==> src/rtl/serial_adder_ctrl_pkg.sv <==
// Shared types for the nibble-serial add/subtract sequencer.
// State encoding 2'd3 is unused and recovers to IDLE.
package serial_adder_ctrl_pkg;

    localparam int NIBBLE_W = 4;

    typedef enum logic [1:0] {
        IDLE = 2'd0,
        RUN  = 2'd1,
        DONE = 2'd2
    } state_t;

endpackage

==> src/rtl/serial_adder_ctrl_if.sv <==
// Requester-side bundle: start/operands in, busy/done/results out.
// master = requester, slave = sequencer.
interface serial_adder_ctrl_if #(
    parameter int W = 16
);
    logic         start;
    logic         sub;
    logic [W-1:0] a;
    logic [W-1:0] b;
    logic         cin;
    logic         busy;
    logic         done;
    logic [W-1:0] sum;
    logic         cout;
    logic         ovf;

    modport master (
        output start, sub, a, b, cin,
        input  busy, done, sum, cout, ovf
    );

    modport slave (
        input  start, sub, a, b, cin,
        output busy, done, sum, cout, ovf
    );
endinterface

==> src/rtl/serial_adder_ctrl_rca4.sv <==
// One 4-bit ripple-carry adder slice, purely combinational.
// Shared by every nibble of a serial operation.
module rca4
    import serial_adder_ctrl_pkg::*;
(
    input  logic [NIBBLE_W-1:0] a,
    input  logic [NIBBLE_W-1:0] b,
    input  logic                cin,
    output logic [NIBBLE_W-1:0] s,
    output logic                cout
);

    // Ripple the carry bit by bit through the slice
    always_comb begin
        logic c;
        c = cin;
        s = '0;
        for (int i = 0; i < NIBBLE_W; i++) begin
            s[i] = a[i] ^ b[i] ^ c;
            c    = (a[i] & b[i]) | (c & (a[i] ^ b[i]));
        end
        cout = c;
    end

endmodule

==> src/rtl/serial_adder_ctrl.sv <==
// Nibble-serial add/subtract sequencer around a shared rca4.
// One nibble per clock LSB first; results published on DONE.
module serial_adder_ctrl
    import serial_adder_ctrl_pkg::*;
#(
    parameter int NIBBLES = 4
) (
    input  logic               clk,
    input  logic               rst,
    serial_adder_ctrl_if.slave bus
);

    localparam int W     = NIBBLE_W * NIBBLES;
    localparam int IDX_W = $clog2(NIBBLES);
    localparam logic [IDX_W-1:0] LAST = IDX_W'(NIBBLES - 1);

    state_t           state_q, state_d;
    logic [IDX_W-1:0] idx_q, idx_d;
    logic [W-1:0]     a_q, a_d;
    logic [W-1:0]     b_q, b_d;
    logic             c_q, c_d;
    logic [W-1:0]     work_q, work_d;
    logic [W-1:0]     sum_q, sum_d;
    logic             cout_q, cout_d;
    logic             ovf_q, ovf_d;
    logic             busy_q, busy_d;
    logic             done_q, done_d;

    logic                accept;
    logic [IDX_W+1:0]    lo;
    logic [NIBBLE_W-1:0] nib_a, nib_b, nib_s;
    logic                nib_c;

    assign lo    = {idx_q, 2'b00};
    assign nib_a = a_q[lo +: NIBBLE_W];
    assign nib_b = b_q[lo +: NIBBLE_W];

    rca4 u_rca4 (
        .a    (nib_a),
        .b    (nib_b),
        .cin  (c_q),
        .s    (nib_s),
        .cout (nib_c)
    );

    // Next-state: accept, per-nibble step, publish on last nibble
    always_comb begin
        state_d = state_q;
        idx_d   = idx_q;
        a_d     = a_q;
        b_d     = b_q;
        c_d     = c_q;
        work_d  = work_q;
        sum_d   = sum_q;
        cout_d  = cout_q;
        ovf_d   = ovf_q;
        accept  = 1'b0;

        unique case (state_q)
            IDLE: accept = bus.start;
            RUN: begin
                work_d[lo +: NIBBLE_W] = nib_s;
                c_d = nib_c;
                if (idx_q == LAST) begin
                    state_d = DONE;
                    sum_d   = work_d;
                    cout_d  = nib_c;
                    ovf_d   = (a_q[W-1] == b_q[W-1]) &&
                              (work_d[W-1] != a_q[W-1]);
                end else begin
                    idx_d = idx_q + IDX_W'(1);
                end
            end
            DONE: begin
                accept = bus.start;
                if (!bus.start) state_d = IDLE;
            end
            default: state_d = IDLE;
        endcase

        if (accept) begin
            state_d = RUN;
            idx_d   = '0;
            a_d     = bus.a;
            b_d     = bus.sub ? ~bus.b : bus.b;
            c_d     = bus.sub | bus.cin;
        end

        busy_d = (state_d == RUN);
        done_d = (state_d == DONE);
    end

    // Register FSM, datapath and outputs; rst wins over start
    always_ff @(posedge clk) begin
        if (rst) begin
            state_q <= IDLE;
            idx_q   <= '0;
            a_q     <= '0;
            b_q     <= '0;
            c_q     <= 1'b0;
            work_q  <= '0;
            sum_q   <= '0;
            cout_q  <= 1'b0;
            ovf_q   <= 1'b0;
            busy_q  <= 1'b0;
            done_q  <= 1'b0;
        end else begin
            state_q <= state_d;
            idx_q   <= idx_d;
            a_q     <= a_d;
            b_q     <= b_d;
            c_q     <= c_d;
            work_q  <= work_d;
            sum_q   <= sum_d;
            cout_q  <= cout_d;
            ovf_q   <= ovf_d;
            busy_q  <= busy_d;
            done_q  <= done_d;
        end
    end

    assign bus.busy = busy_q;
    assign bus.done = done_q;
    assign bus.sum  = sum_q;
    assign bus.cout = cout_q;
    assign bus.ovf  = ovf_q;

endmodule

==> src/flat_wrapper.sv <==
// flat-port wrapper written by rule: the top's interface ports become plain ports
module serial_adder_ctrl_flat import serial_adder_ctrl_pkg::*;
#(
    parameter int NIBBLES = 4
)
  (clk, rst, bus_start, bus_sub, bus_a, bus_b, bus_cin, bus_busy, bus_done, bus_sum, bus_cout, bus_ovf);
  serial_adder_ctrl_if #(.W(16)) bus_i ();
  input  logic clk;
  input  logic rst;
  input wire logic [$bits(bus_i.start)-1:0] bus_start;
  input wire logic [$bits(bus_i.sub)-1:0] bus_sub;
  input wire logic [$bits(bus_i.a)-1:0] bus_a;
  input wire logic [$bits(bus_i.b)-1:0] bus_b;
  input wire logic [$bits(bus_i.cin)-1:0] bus_cin;
  output wire logic [$bits(bus_i.busy)-1:0] bus_busy;
  output wire logic [$bits(bus_i.done)-1:0] bus_done;
  output wire logic [$bits(bus_i.sum)-1:0] bus_sum;
  output wire logic [$bits(bus_i.cout)-1:0] bus_cout;
  output wire logic [$bits(bus_i.ovf)-1:0] bus_ovf;
  assign bus_i.start = bus_start;
  assign bus_i.sub = bus_sub;
  assign bus_i.a = bus_a;
  assign bus_i.b = bus_b;
  assign bus_i.cin = bus_cin;
  assign bus_busy = bus_i.busy;
  assign bus_done = bus_i.done;
  assign bus_sum = bus_i.sum;
  assign bus_cout = bus_i.cout;
  assign bus_ovf = bus_i.ovf;
  serial_adder_ctrl #(.NIBBLES(NIBBLES)) u_core (.clk(clk), .rst(rst), .bus(bus_i));
endmodule
==> config.mk <==
export PLATFORM = ihp-sg13g2
export DESIGN_NAME = serial_adder_ctrl_flat
export DESIGN_NICKNAME = d
export VERILOG_FILES = /design/src/rtl/serial_adder_ctrl_pkg.sv /design/src/rtl/serial_adder_ctrl_if.sv /design/src/rtl/serial_adder_ctrl_rca4.sv /design/src/rtl/serial_adder_ctrl.sv /design/src/flat_wrapper.sv
export SDC_FILE = /design/constraint.sdc
export NUM_CORES = 1
export LEC_CHECK = 0
export BUFFER_PORTS_ARGS = -buffer_cell sg13g2_buf_4
export CAP_MARGIN = 20
export CORE_MARGIN = 35
export CORE_UTILIZATION = 55
export DETAILED_ROUTE_END_ITERATION = 7
export PLACE_DENSITY_LB_ADDON = 0.05
export SYNTH_ARGS = -nofsm -noshare
export SYNTH_HDL_FRONTEND = slang
export SYNTH_SLANG_ARGS = --single-unit
==> constraint.sdc <==
create_clock -name clk -period 3.4 [get_ports clk]
set_clock_uncertainty 0.15 [all_clocks]
set_input_delay 0.34 -clock clk [delete_from_list [all_inputs] [get_ports clk]]
set_output_delay 0.34 -clock clk [all_outputs]
set_load 0.02 [all_outputs]
==> results of run 1 <==
==> routing by layer <==
metal	track usage (%)	up-vias	wire length, um
Metal5	0	-	0
Metal4	0	0	218
Metal3	8.096	50	4910
Metal2	13.79	1234	6669
Metal1	-	1514	-
==> cell usage after synthesis <==
master / n / area share [%]
buf_4: 1 / 0.24
or3_1: 2 / 0.42
xnor2_1: 6 / 1.4
tiehi: 1 / 0.12
a21o_1: 3 / 0.62
xor2_1: 16 / 3.8
a22oi_1: 4 / 0.71
mux4_1: 8 / 5.0
dfrbpq_1: 67 / 54
o21ai_1: 5 / 0.74
buf_16: 1 / 0.74
nand4_1: 1 / 0.18
nor4_1: 1 / 0.18
nand2b_1: 5 / 0.74
a21oi_1: 47 / 7.0
buf_1: 22 / 2.6
nor2_1: 45 / 5.3
a221oi_1: 1 / 0.24
nand3_1: 10 / 1.5
inv_1: 3 / 0.27
nor3_1: 25 / 3.7
buf_8: 1 / 0.39
nand2_1: 79 / 9.4
nor2b_1: 2 / 0.30
and3_1: 1 / 0.21
and2_1: 3 / 0.45
==> stage by stage <==
step	cells	setup slack (ns)	power (uW)	area, sq um	util [%]
finish	518	1.329	1873	7855	73.21
global route	518	1.179	1935	7855	73.21
CTS	517	1.361	1880	7838	73.06
detailed placement	487	1.374	1294	7376	68.75
global placement	487	1.434	1290	7376	68.75
floorplan	426	1.861	1238	6588	-
==> registers in the layout, summed over array words and instances, names as in the netlist <==
signal	count
u_core.a_q	16
u_core.b_q	16
u_core.bus.sum	16
u_core.work_q	12
u_core.idx_q	2
u_core.bus.busy	1
u_core.bus.cout	1
u_core.bus.ovf	1
u_core.c_q	1
u_core.state_q	1
==> worst max-delay path, cell delays in order (launching register included) <==
cell and delay, ns:
dfrbpq_1 0.23, buf_1 0.33, mux4_1 0.35, xnor2_1 0.20, inv_1 0.06, a221oi_1 0.34
a21oi_1 0.16, nor3_1 0.11
==> worst max path at each step <==
| stage | startpoint | endpoint | slack [ns] | cells after the start |
|---|---|---|---|---|
| 2_1_floorplan | u_core.idx_q[0]$_SDFFE_PP0P_ | u_core.bus.ovf$_SDFFE_PP0P_ | 1.86 | 7 |
| 3_3_place_gp | u_core.idx_q[0]$_SDFFE_PP0P_ | u_core.bus.ovf$_SDFFE_PP0P_ | 1.43 | 7 |
| 3_5_place_dp | u_core.idx_q[0]$_SDFFE_PP0P_ | u_core.bus.sum[15]$_SDFFE_PP0P_ | 1.37 | 7 |
| 4_1_cts | u_core.idx_q[0]$_SDFFE_PP0P_ | u_core.bus.sum[15]$_SDFFE_PP0P_ | 1.36 | 7 |
| 5_1_grt | u_core.idx_q[0]$_SDFFE_PP0P_ | u_core.bus.sum[15]$_SDFFE_PP0P_ | 1.18 | 7 |
| 6_report | u_core.idx_q[0]$_SDFFE_PP0P_ | u_core.bus.sum[15]$_SDFFE_PP0P_ | 1.33 | 7 |
==> cell type report <==
type	instances	area, sq um	area share, %
Clock inverter	13	70.76	0.9009
Sequential cell	67	3282	41.79
Tie cell	67	486.3	6.191
Timing Repair Buffer	87	1047	13.33
Multi-Input combinational cell	264	2560	32.59
Clock buffer	17	391.9	4.990
Inverter	3	16.33	0.2079
==> logic make-up (layout without fill, tap and decap cells) <==
kind of cell              count (synthesis)  count (layout)
buffers and inverters                    28             120
DFF                                      67              67
other                                     1              67
and+or+nand+nor                         174             174
muxes                                     8               8
xor gates and xnor gates                 22              22
AOI/OAI and AO/OA                        60              60
==> power breakdown <==
part / internal (uW) / switching [uW] / total [uW]
clock network: 365 / 222 / 588
registers: 1110 / 15.4 / 1130
logic: 72.7 / 87.7 / 160
total: 1550 / 325 / 1870
==> flow_summary.ini, run 1 <==
[finish]
final_cell_mix = nand2_1, dfrbpq_1, tiehi
nets = 544
drive_gt1_share_pct = 14.09
area_growth_pct = 28.57
nFillCells = 538
layout_commonest_cell = nand2_1
diodes = 0

[die]
tap_cells = 0
start_util_pct = 56.94
die_y_um = 175.4
fp.coreArea_sq_mm = 0.01073
rows = 27
io_pins = 57
die_area_sq_mm = 0.03076
die_x_um = 175.4

[synth]
ys_seq_area_share_pct = 53.73
synth-compound-area-share_pct = 9.294
syn-cell-area_sq_mm = 0.006109
yosysUniqueCellTypes = 26
synthSimpleGateAreaFrac_pct = 22.39
avgSynthCellArea_sq_um = 16.97
synth_seq_cells = 67
synth_comb_area_leader = simple AND/OR/NAND/NOR gates
synth_xor_area_share_pct = 5.227
muxShareOfSynthArea_pct = 4.990
yosysWarnings = 1
synthCells = 360

[power_and_ir_drop]
ir_drop_v = 0.003811
p_per_area_mw_per_mm2 = 238.5
leakage_uw = 0.2172

[routing]
ant_nets = 0
drc = 0
wl_per_cell_um = 22.78
viasPerCell = 5.402
postRouteWirelength_um = 11800
dr.pass1.iters = 4
vias = 2798
drt-initial-drc-count = 143

[sta]
tightest_slew_ns = 0.3658
whs_ns = 0.02694
max_freq_ghz = 0.4829
rsz0062_at_grt = no
fin_crit_sh_pct = 60.90
period_needed_ns = 2.071
hold_viol = 0
drv_fanout = 1
drv_slew = 0
setup_violations = 0
finalSetupTns_ns = 0
relSlewSlack_pct = 85.41

[clock_tree]
tritoncts = done
cts_hold_buf = 0
cts.sinks = 67
ctsResizeCount = 0
cts_setup_buffers = 0
root_buffer = buf_4
cts_buffers = 17
clk_latency_ns = 0.33
htree_levels = 4
cts.clk_slew.worst_paths_ns = 0.03
clock_path_buffers = 2

[hold_path]
min_to = u_core.a_q[15]$_SDFFE_PP0P_
hold_path.class = in -> reg
min_from = bus_a[15]
hold_path_depth = 3

[run_status]
status = finished, violations left
violations = fanout limit

[worst_setup_path]
cp-start-kind = flop
cp_max_fo = 8
r2r_cells = 7
endpoint_kind = flop
critPathKind = reg -> reg
rrSetupSlack_ns = 1.33
required_ns = 3.45
r2r-end = u_core.bus.sum[15]$_SDFFE_PP0P_
r2r-start = u_core.idx_q[0]$_SDFFE_PP0P_
cp.arrival_ns = 2.12

[place]
place.detailed.hpwl_um = 9612
io_buffer_count = 56
gp_congestion = 0.4998

[grt]
grt_antenna_before_repair = 0
grt_pass1_wl_um = 18790
grt_use_total_pct = 5.323
grt_pass1_vias = 2920
grt_overflow = 0
grt_max_degree = 17

[run]
drv_cap = 0
Note: power is estimated with default switching activity, not from simulation.
==> run 2, diff against run 1 <==
==> constraint.sdc (replaced) <==
create_clock -name clk -period 2.1 [get_ports clk]
set_clock_uncertainty 0.15 [all_clocks]
set_input_delay 0.21 -clock clk [delete_from_list [all_inputs] [get_ports clk]]
set_output_delay 0.21 -clock clk [all_outputs]
set_load 0.02 [all_outputs]
==> run 2 against run 1 <==
Against the previous run:
- the run still ends with fanout limit unresolved
- core utilization grew 4.9 points
- clock power rose by 62%
- non-clock buffer count up 32
- sequential share of layout area fell by 2.6 points
- sequential cell count unchanged
- first-iteration DRC count is 3.5% higher
- largest cell class unchanged
- highest routed layer unchanged
==> flow_summary.ini, run 2 (synthesis results as in run 1) <==
[worst_setup_path]
cp.buffers_inverters = 2
cp_max_fo = 8
endpoint_kind = flop
worstPathCellList = buf_2 > mux4_1 > xnor2_1 > inv_1 > a221oi_1 > a21o_1 > nand3_1
required_ns = 2.16
crit_family = compound AO/OA/AOI/OAI gates
critPathKind = reg -> reg
max_stage_delay_ns = 0.33
slowest_stage = a221oi_1
r2r-start = u_core.idx_q[0]$_SDFFE_PP0P_
cp-start-kind = flop
cp.arrival_ns = 1.96
critPathLaunch = u_core.idx_q[0]$_SDFFE_PP0P_

[sta]
period_needed_ns = 1.907
hold_viol = 0
rsz0062_at_grt = no
setup_violations = 0
max_freq_ghz = 0.5244
finalSetupTns_ns = 0
tightest_slew_ns = 0.3472
setup_ws_ns = 0.1932
fin_crit_sh_pct = 90.80
drv_slew = 0
relSlewSlack_pct = 86.15
drv_fanout = 1

[die]
die_y_um = 175.4
die_area_sq_mm = 0.03076
tap_cells = 0
start_util_pct = 56.94
rows = 27
die_x_um = 175.4
fp.coreArea_sq_mm = 0.01073
io_pins = 57

[grt]
grt_overflow = 0
grt_pass1_vias = 3034
grt_use_total_pct = 5.590
grt_pass1_wl_um = 19560
grt_antenna_before_repair = 0
grt_max_degree = 17

[finish]
final_cell_area_sq_mm = 0.008379
diodes = 0
instances_no_fill = 550
drive_gt1_share_pct = 13.45
area_growth_pct = 37.15
nFillCells = 451
layout_commonest_cell = nand2_1
final_cell_mix = nand2_1, dfrbpq_1, tiehi
nets = 576

[place]
preCtsSetupSlack_ns = 0.2207
io_buffer_count = 56
gp_congestion = 0.4943
place_area_sq_mm = 0.007377
place.detailed.hpwl_um = 9464
dp_cells = 487

[routing]
dr.pass1.iters = 4
vias = 2885
ant_nets = 0
wirelength_metal2_um = 7123
metal3WireLength_um = 4955
postRouteWirelength_um = 12370
viasPerCell = 5.245
drc = 0
drt-initial-drc-count = 148
wl_per_cell_um = 22.49
wl_metal4_um = 291

[clock_tree]
cts.sinks = 67
cts_buffers = 17
clock_path_buffers = 2
clk_latency_ns = 0.33
htree_levels = 4
tritoncts = done
cts.clk_slew.worst_paths_ns = 0.03
root_buffer = buf_4

[run_status]
status = finished, violations left
violations = fanout limit

[hold_path]
min_from = rst
hold_path.class = in -> reg

[run]
drv_cap = 0

[power_and_ir_drop]
ir_drop_v = 0.006686
p_per_area_mw_per_mm2 = 367.4
leakage_uw = 0.2048
-- run 2: routing by layer --
layer	GRT usage, %	share of wire (%)	vias up
Metal3	8.141	40	56
Metal1	-	-	1565
Metal5	0	0	-
Metal4	0	2.4	0
Metal2	14.93	58	1264
-- run 2: power breakdown --
part           total, uW  internal (uW)  switching, uW
sequential          1820           1800           24.8
clock                954            592            363
combinational        303            151            152
total               3080           2540            539
-- run 2: worst paths after layout --
| check | slack (ns) | cells after the start | end |
|---|---|---|---|
| setup / recovery | 0.19 | 7 | u_core.bus.ovf$_SDFFE_PP0P_ |
| hold / removal | 0.06 | 3 | u_core.work_q[7]$_SDFFE_PP0P_ |
| setup reg to reg | 0.19 | 7 | u_core.bus.ovf$_SDFFE_PP0P_ |
| hold reg to reg | 0.15 | 2 | u_core.bus.sum[8]$_SDFFE_PP0P_ |
-- run 2: final cells by class --
cell class | instances | area [sq um] | share of cell area, %
Tie cell | 67 | 486.3 | 5.803
Timing Repair Buffer | 119 | 1571 | 18.75
Inverter | 3 | 16.33 | 0.1949
Multi-Input combinational cell | 264 | 2560 | 30.55
Clock buffer | 17 | 391.9 | 4.677
Sequential cell | 67 | 3282 | 39.17
Clock inverter | 13 | 70.76 | 0.8445
-- run 2: metrics by stage --
step | hold WS [ns] | util, % | power [uW]
after floorplan | 0.1165 | - | 2005
after global placement | 0.1324 | 68.76 | 2087
after detailed placement | 0.1385 | 68.76 | 2094
after CTS | 0.05348 | 78.10 | 3089
after global routing | 0.05508 | 78.10 | 3178
final | 0.06013 | 78.10 | 3078
-- run 2: tightest hold or removal path: stages --
cell    delay (ns)
buf_4         0.06
buf_1         0.15
nor3_1        0.08
-- run 2: what timing repair did --
action | CTS | global route
setup buffers | 0 | 0
resized for setup | 0 | 0
hold endpoints to repair | 32 | 0
hold buffers | 33 | 0
==> run 3, diff against run 2 <==
--- a/config.mk
+++ b/config.mk
@@ -5,12 +5,14 @@
 export SDC_FILE = /design/constraint.sdc
 export NUM_CORES = 1
 export LEC_CHECK = 0
+export ABC_CLOCK_PERIOD_IN_PS = 2100
 export BUFFER_PORTS_ARGS = -buffer_cell sg13g2_buf_4
 export CAP_MARGIN = 20
-export CORE_MARGIN = 35
+export CORE_MARGIN = 20
 export CORE_UTILIZATION = 55
 export DETAILED_ROUTE_END_ITERATION = 7
 export PLACE_DENSITY_LB_ADDON = 0.05
+export SLEW_MARGIN = 20
 export SYNTH_ARGS = -nofsm -noshare
 export SYNTH_HDL_FRONTEND = slang
 export SYNTH_SLANG_ARGS = --single-unit
==> run 3 against run 2 <==
Against the previous run:
- the run still ends with fanout limit unresolved
- final area hardly changed
- final cell count is 0.18% lower
- fmax is 0.59% higher
- clock power hardly changed
- critical endpoint unchanged
- combinational power hardly changed
- critical path type unchanged
- first-iteration DRC count is 8.8% lower
- die area is 31% lower
- total power hardly changed
- non-clock buffer count is 1 lower
- core utilization is 0.068 points lower
- sequential power hardly changed
- sequential share of layout area hardly changed
==> flow_summary.ini, run 3 (synthesis results as in run 1) <==
[grt]
grt_overflow = 0
grt_max_degree = 17
grt_pass1_vias = 3036
grt_use_total_pct = 7.770
grt_pass1_wl_um = 18750
grt_antenna_before_repair = 0

[clock_tree]
root_buffer = buf_4
clock_path_buffers = 2
tritoncts = done
cts.sinks = 67
cts_buffers = 17
ctsResizeCount = 0
htree_levels = 4
cts.clk_slew.worst_paths_ns = 0.03
cts_setup_buffers = 0
clk_latency_ns = 0.33

[worst_setup_path]
cp_max_fo = 8
max_stage_delay_ns = 0.36
slowest_stage = a221oi_1
endpoint_kind = flop
worstPathCellList = buf_2 > mux4_1 > xnor2_1 > inv_1 > a221oi_1 > a21o_1 > nand3_1
cp-start-kind = flop
critPathKind = reg -> reg
cp.arrival_ns = 1.96
r2r_cells = 7
required_ns = 2.16

[place]
place.detailed.hpwl_um = 8405
io_buffer_count = 56
gp_congestion = 0.5031
dp_cells = 486
preCtsSetupSlack_ns = 0.2480

[sta]
hold_viol = 0
period_needed_ns = 1.896
drv_fanout = 1
tightest_slew_ns = 0.3808
relSlewSlack_pct = 84.81
max_freq_ghz = 0.5275
rsz0062_at_grt = no
finalSetupTns_ns = 0
fin_crit_sh_pct = 90.27
drv_slew = 0
setup_violations = 0
setup_ws_ns = 0.2044

[power_and_ir_drop]
leakage_uw = 0.2078
ir_drop_v = 0.008397
p_per_area_mw_per_mm2 = 367.9

[routing]
wl_per_cell_um = 21.04
drt-initial-drc-count = 135
drc = 0
postRouteWirelength_um = 11550
viasPerCell = 5.271
ant_nets = 0
dr.pass1.iters = 4
vias = 2894

[die]
die_area_sq_mm = 0.02114
die_x_um = 145.4
io_pins = 57
die_y_um = 145.4
rows = 27
start_util_pct = 56.94
fp.coreArea_sq_mm = 0.01073
tap_cells = 0

[finish]
instances_no_fill = 549
diodes = 0
nets = 575
regArea_sq_mm = 0.003282
layout_commonest_cell = nand2_1
drive_gt1_share_pct = 13.48
multi_input_area_sq_mm = 0.002560
nFillCells = 445
final_cell_mix = nand2_1, dfrbpq_1, tiehi
area_growth_pct = 37.04

[run_status]
status = finished, violations left
violations = fanout limit

[run]
drv_cap = 0

[hold_path]
hold_path.class = in -> reg
hold_path_depth = 3
==> run 3: cell types whose count changed in the layout (fill, tap and decap cells not counted) <==
cell,previous run,this run
buf_1,29,28
==> run 3: area by class of cell <==
| class | instances | area share (%) |
|---|---|---|
| Sequential cell | 67 | 39.21 |
| Tie cell | 67 | 5.808 |
| Timing Repair Buffer | 118 | 18.68 |
| Clock buffer | 17 | 4.681 |
| Multi-Input combinational cell | 264 | 30.58 |
| Clock inverter | 13 | 0.8453 |
| Inverter | 3 | 0.1951 |
==> run 3: per-stage QoR <==
stage	area (sq um)	hold slack, ns	power (uW)	util [%]
6_report	8372	0.03230	3080	78.03
3_5_place_dp	7370	0.1337	2092	68.70
2_1_floorplan	6588	0.1165	2005	-
3_3_place_gp	7370	0.1314	2087	68.70
5_1_grt	8372	0.01539	3187	78.03
4_1_cts	8372	0.02067	3091	78.03
==> run 3: final timing paths <==
check,startpoint,endpoint,slack [ns]
worst min-delay path,rst,u_core.bus.sum[7]$_SDFFE_PP0P_,0.03
worst max-delay path,u_core.idx_q[0]$_SDFFE_PP0P_,u_core.bus.ovf$_SDFFE_PP0P_,0.20
worst max register to register,u_core.idx_q[0]$_SDFFE_PP0P_,u_core.bus.ovf$_SDFFE_PP0P_,0.20
worst min register to register,u_core.bus.sum[14]$_SDFFE_PP0P_,u_core.bus.sum[14]$_SDFFE_PP0P_,0.14
==> run 3: repair_timing <==
item                                   in CTS  in global routing
endpoints found under the hold margin      31                  0
setup endpoints to repair                   0                  0
hold buffers                               33                  0
==> run 3: critical path, delay by kind of cell, from the launching register on <==
| kind | cells | cell delay [ns] |
|---|---|---|
| muxes | 1 | 0.31 |
| xor gates and xnor gates | 1 | 0.19 |
| AOI/OAI and AO/OA | 2 | 0.57 |
| buffers and inverters | 2 | 0.27 |
| DFF | 1 | 0.20 |
| and+or+nand+nor | 1 | 0.07 |
==> run 3: routing by layer <==
layer	wire length [um]	track usage [%]	vias up
Metal5	0	0	-
Metal4	196	0	0
Metal3	4585	11.05	41
Metal2	6769	21.34	1286
Metal1	-	-	1567
==> run 3: report_power, final <==
part / internal, uW / switching [uW]
registers: 1800 / 25.2
clock network: 592 / 365
logic: 151 / 151
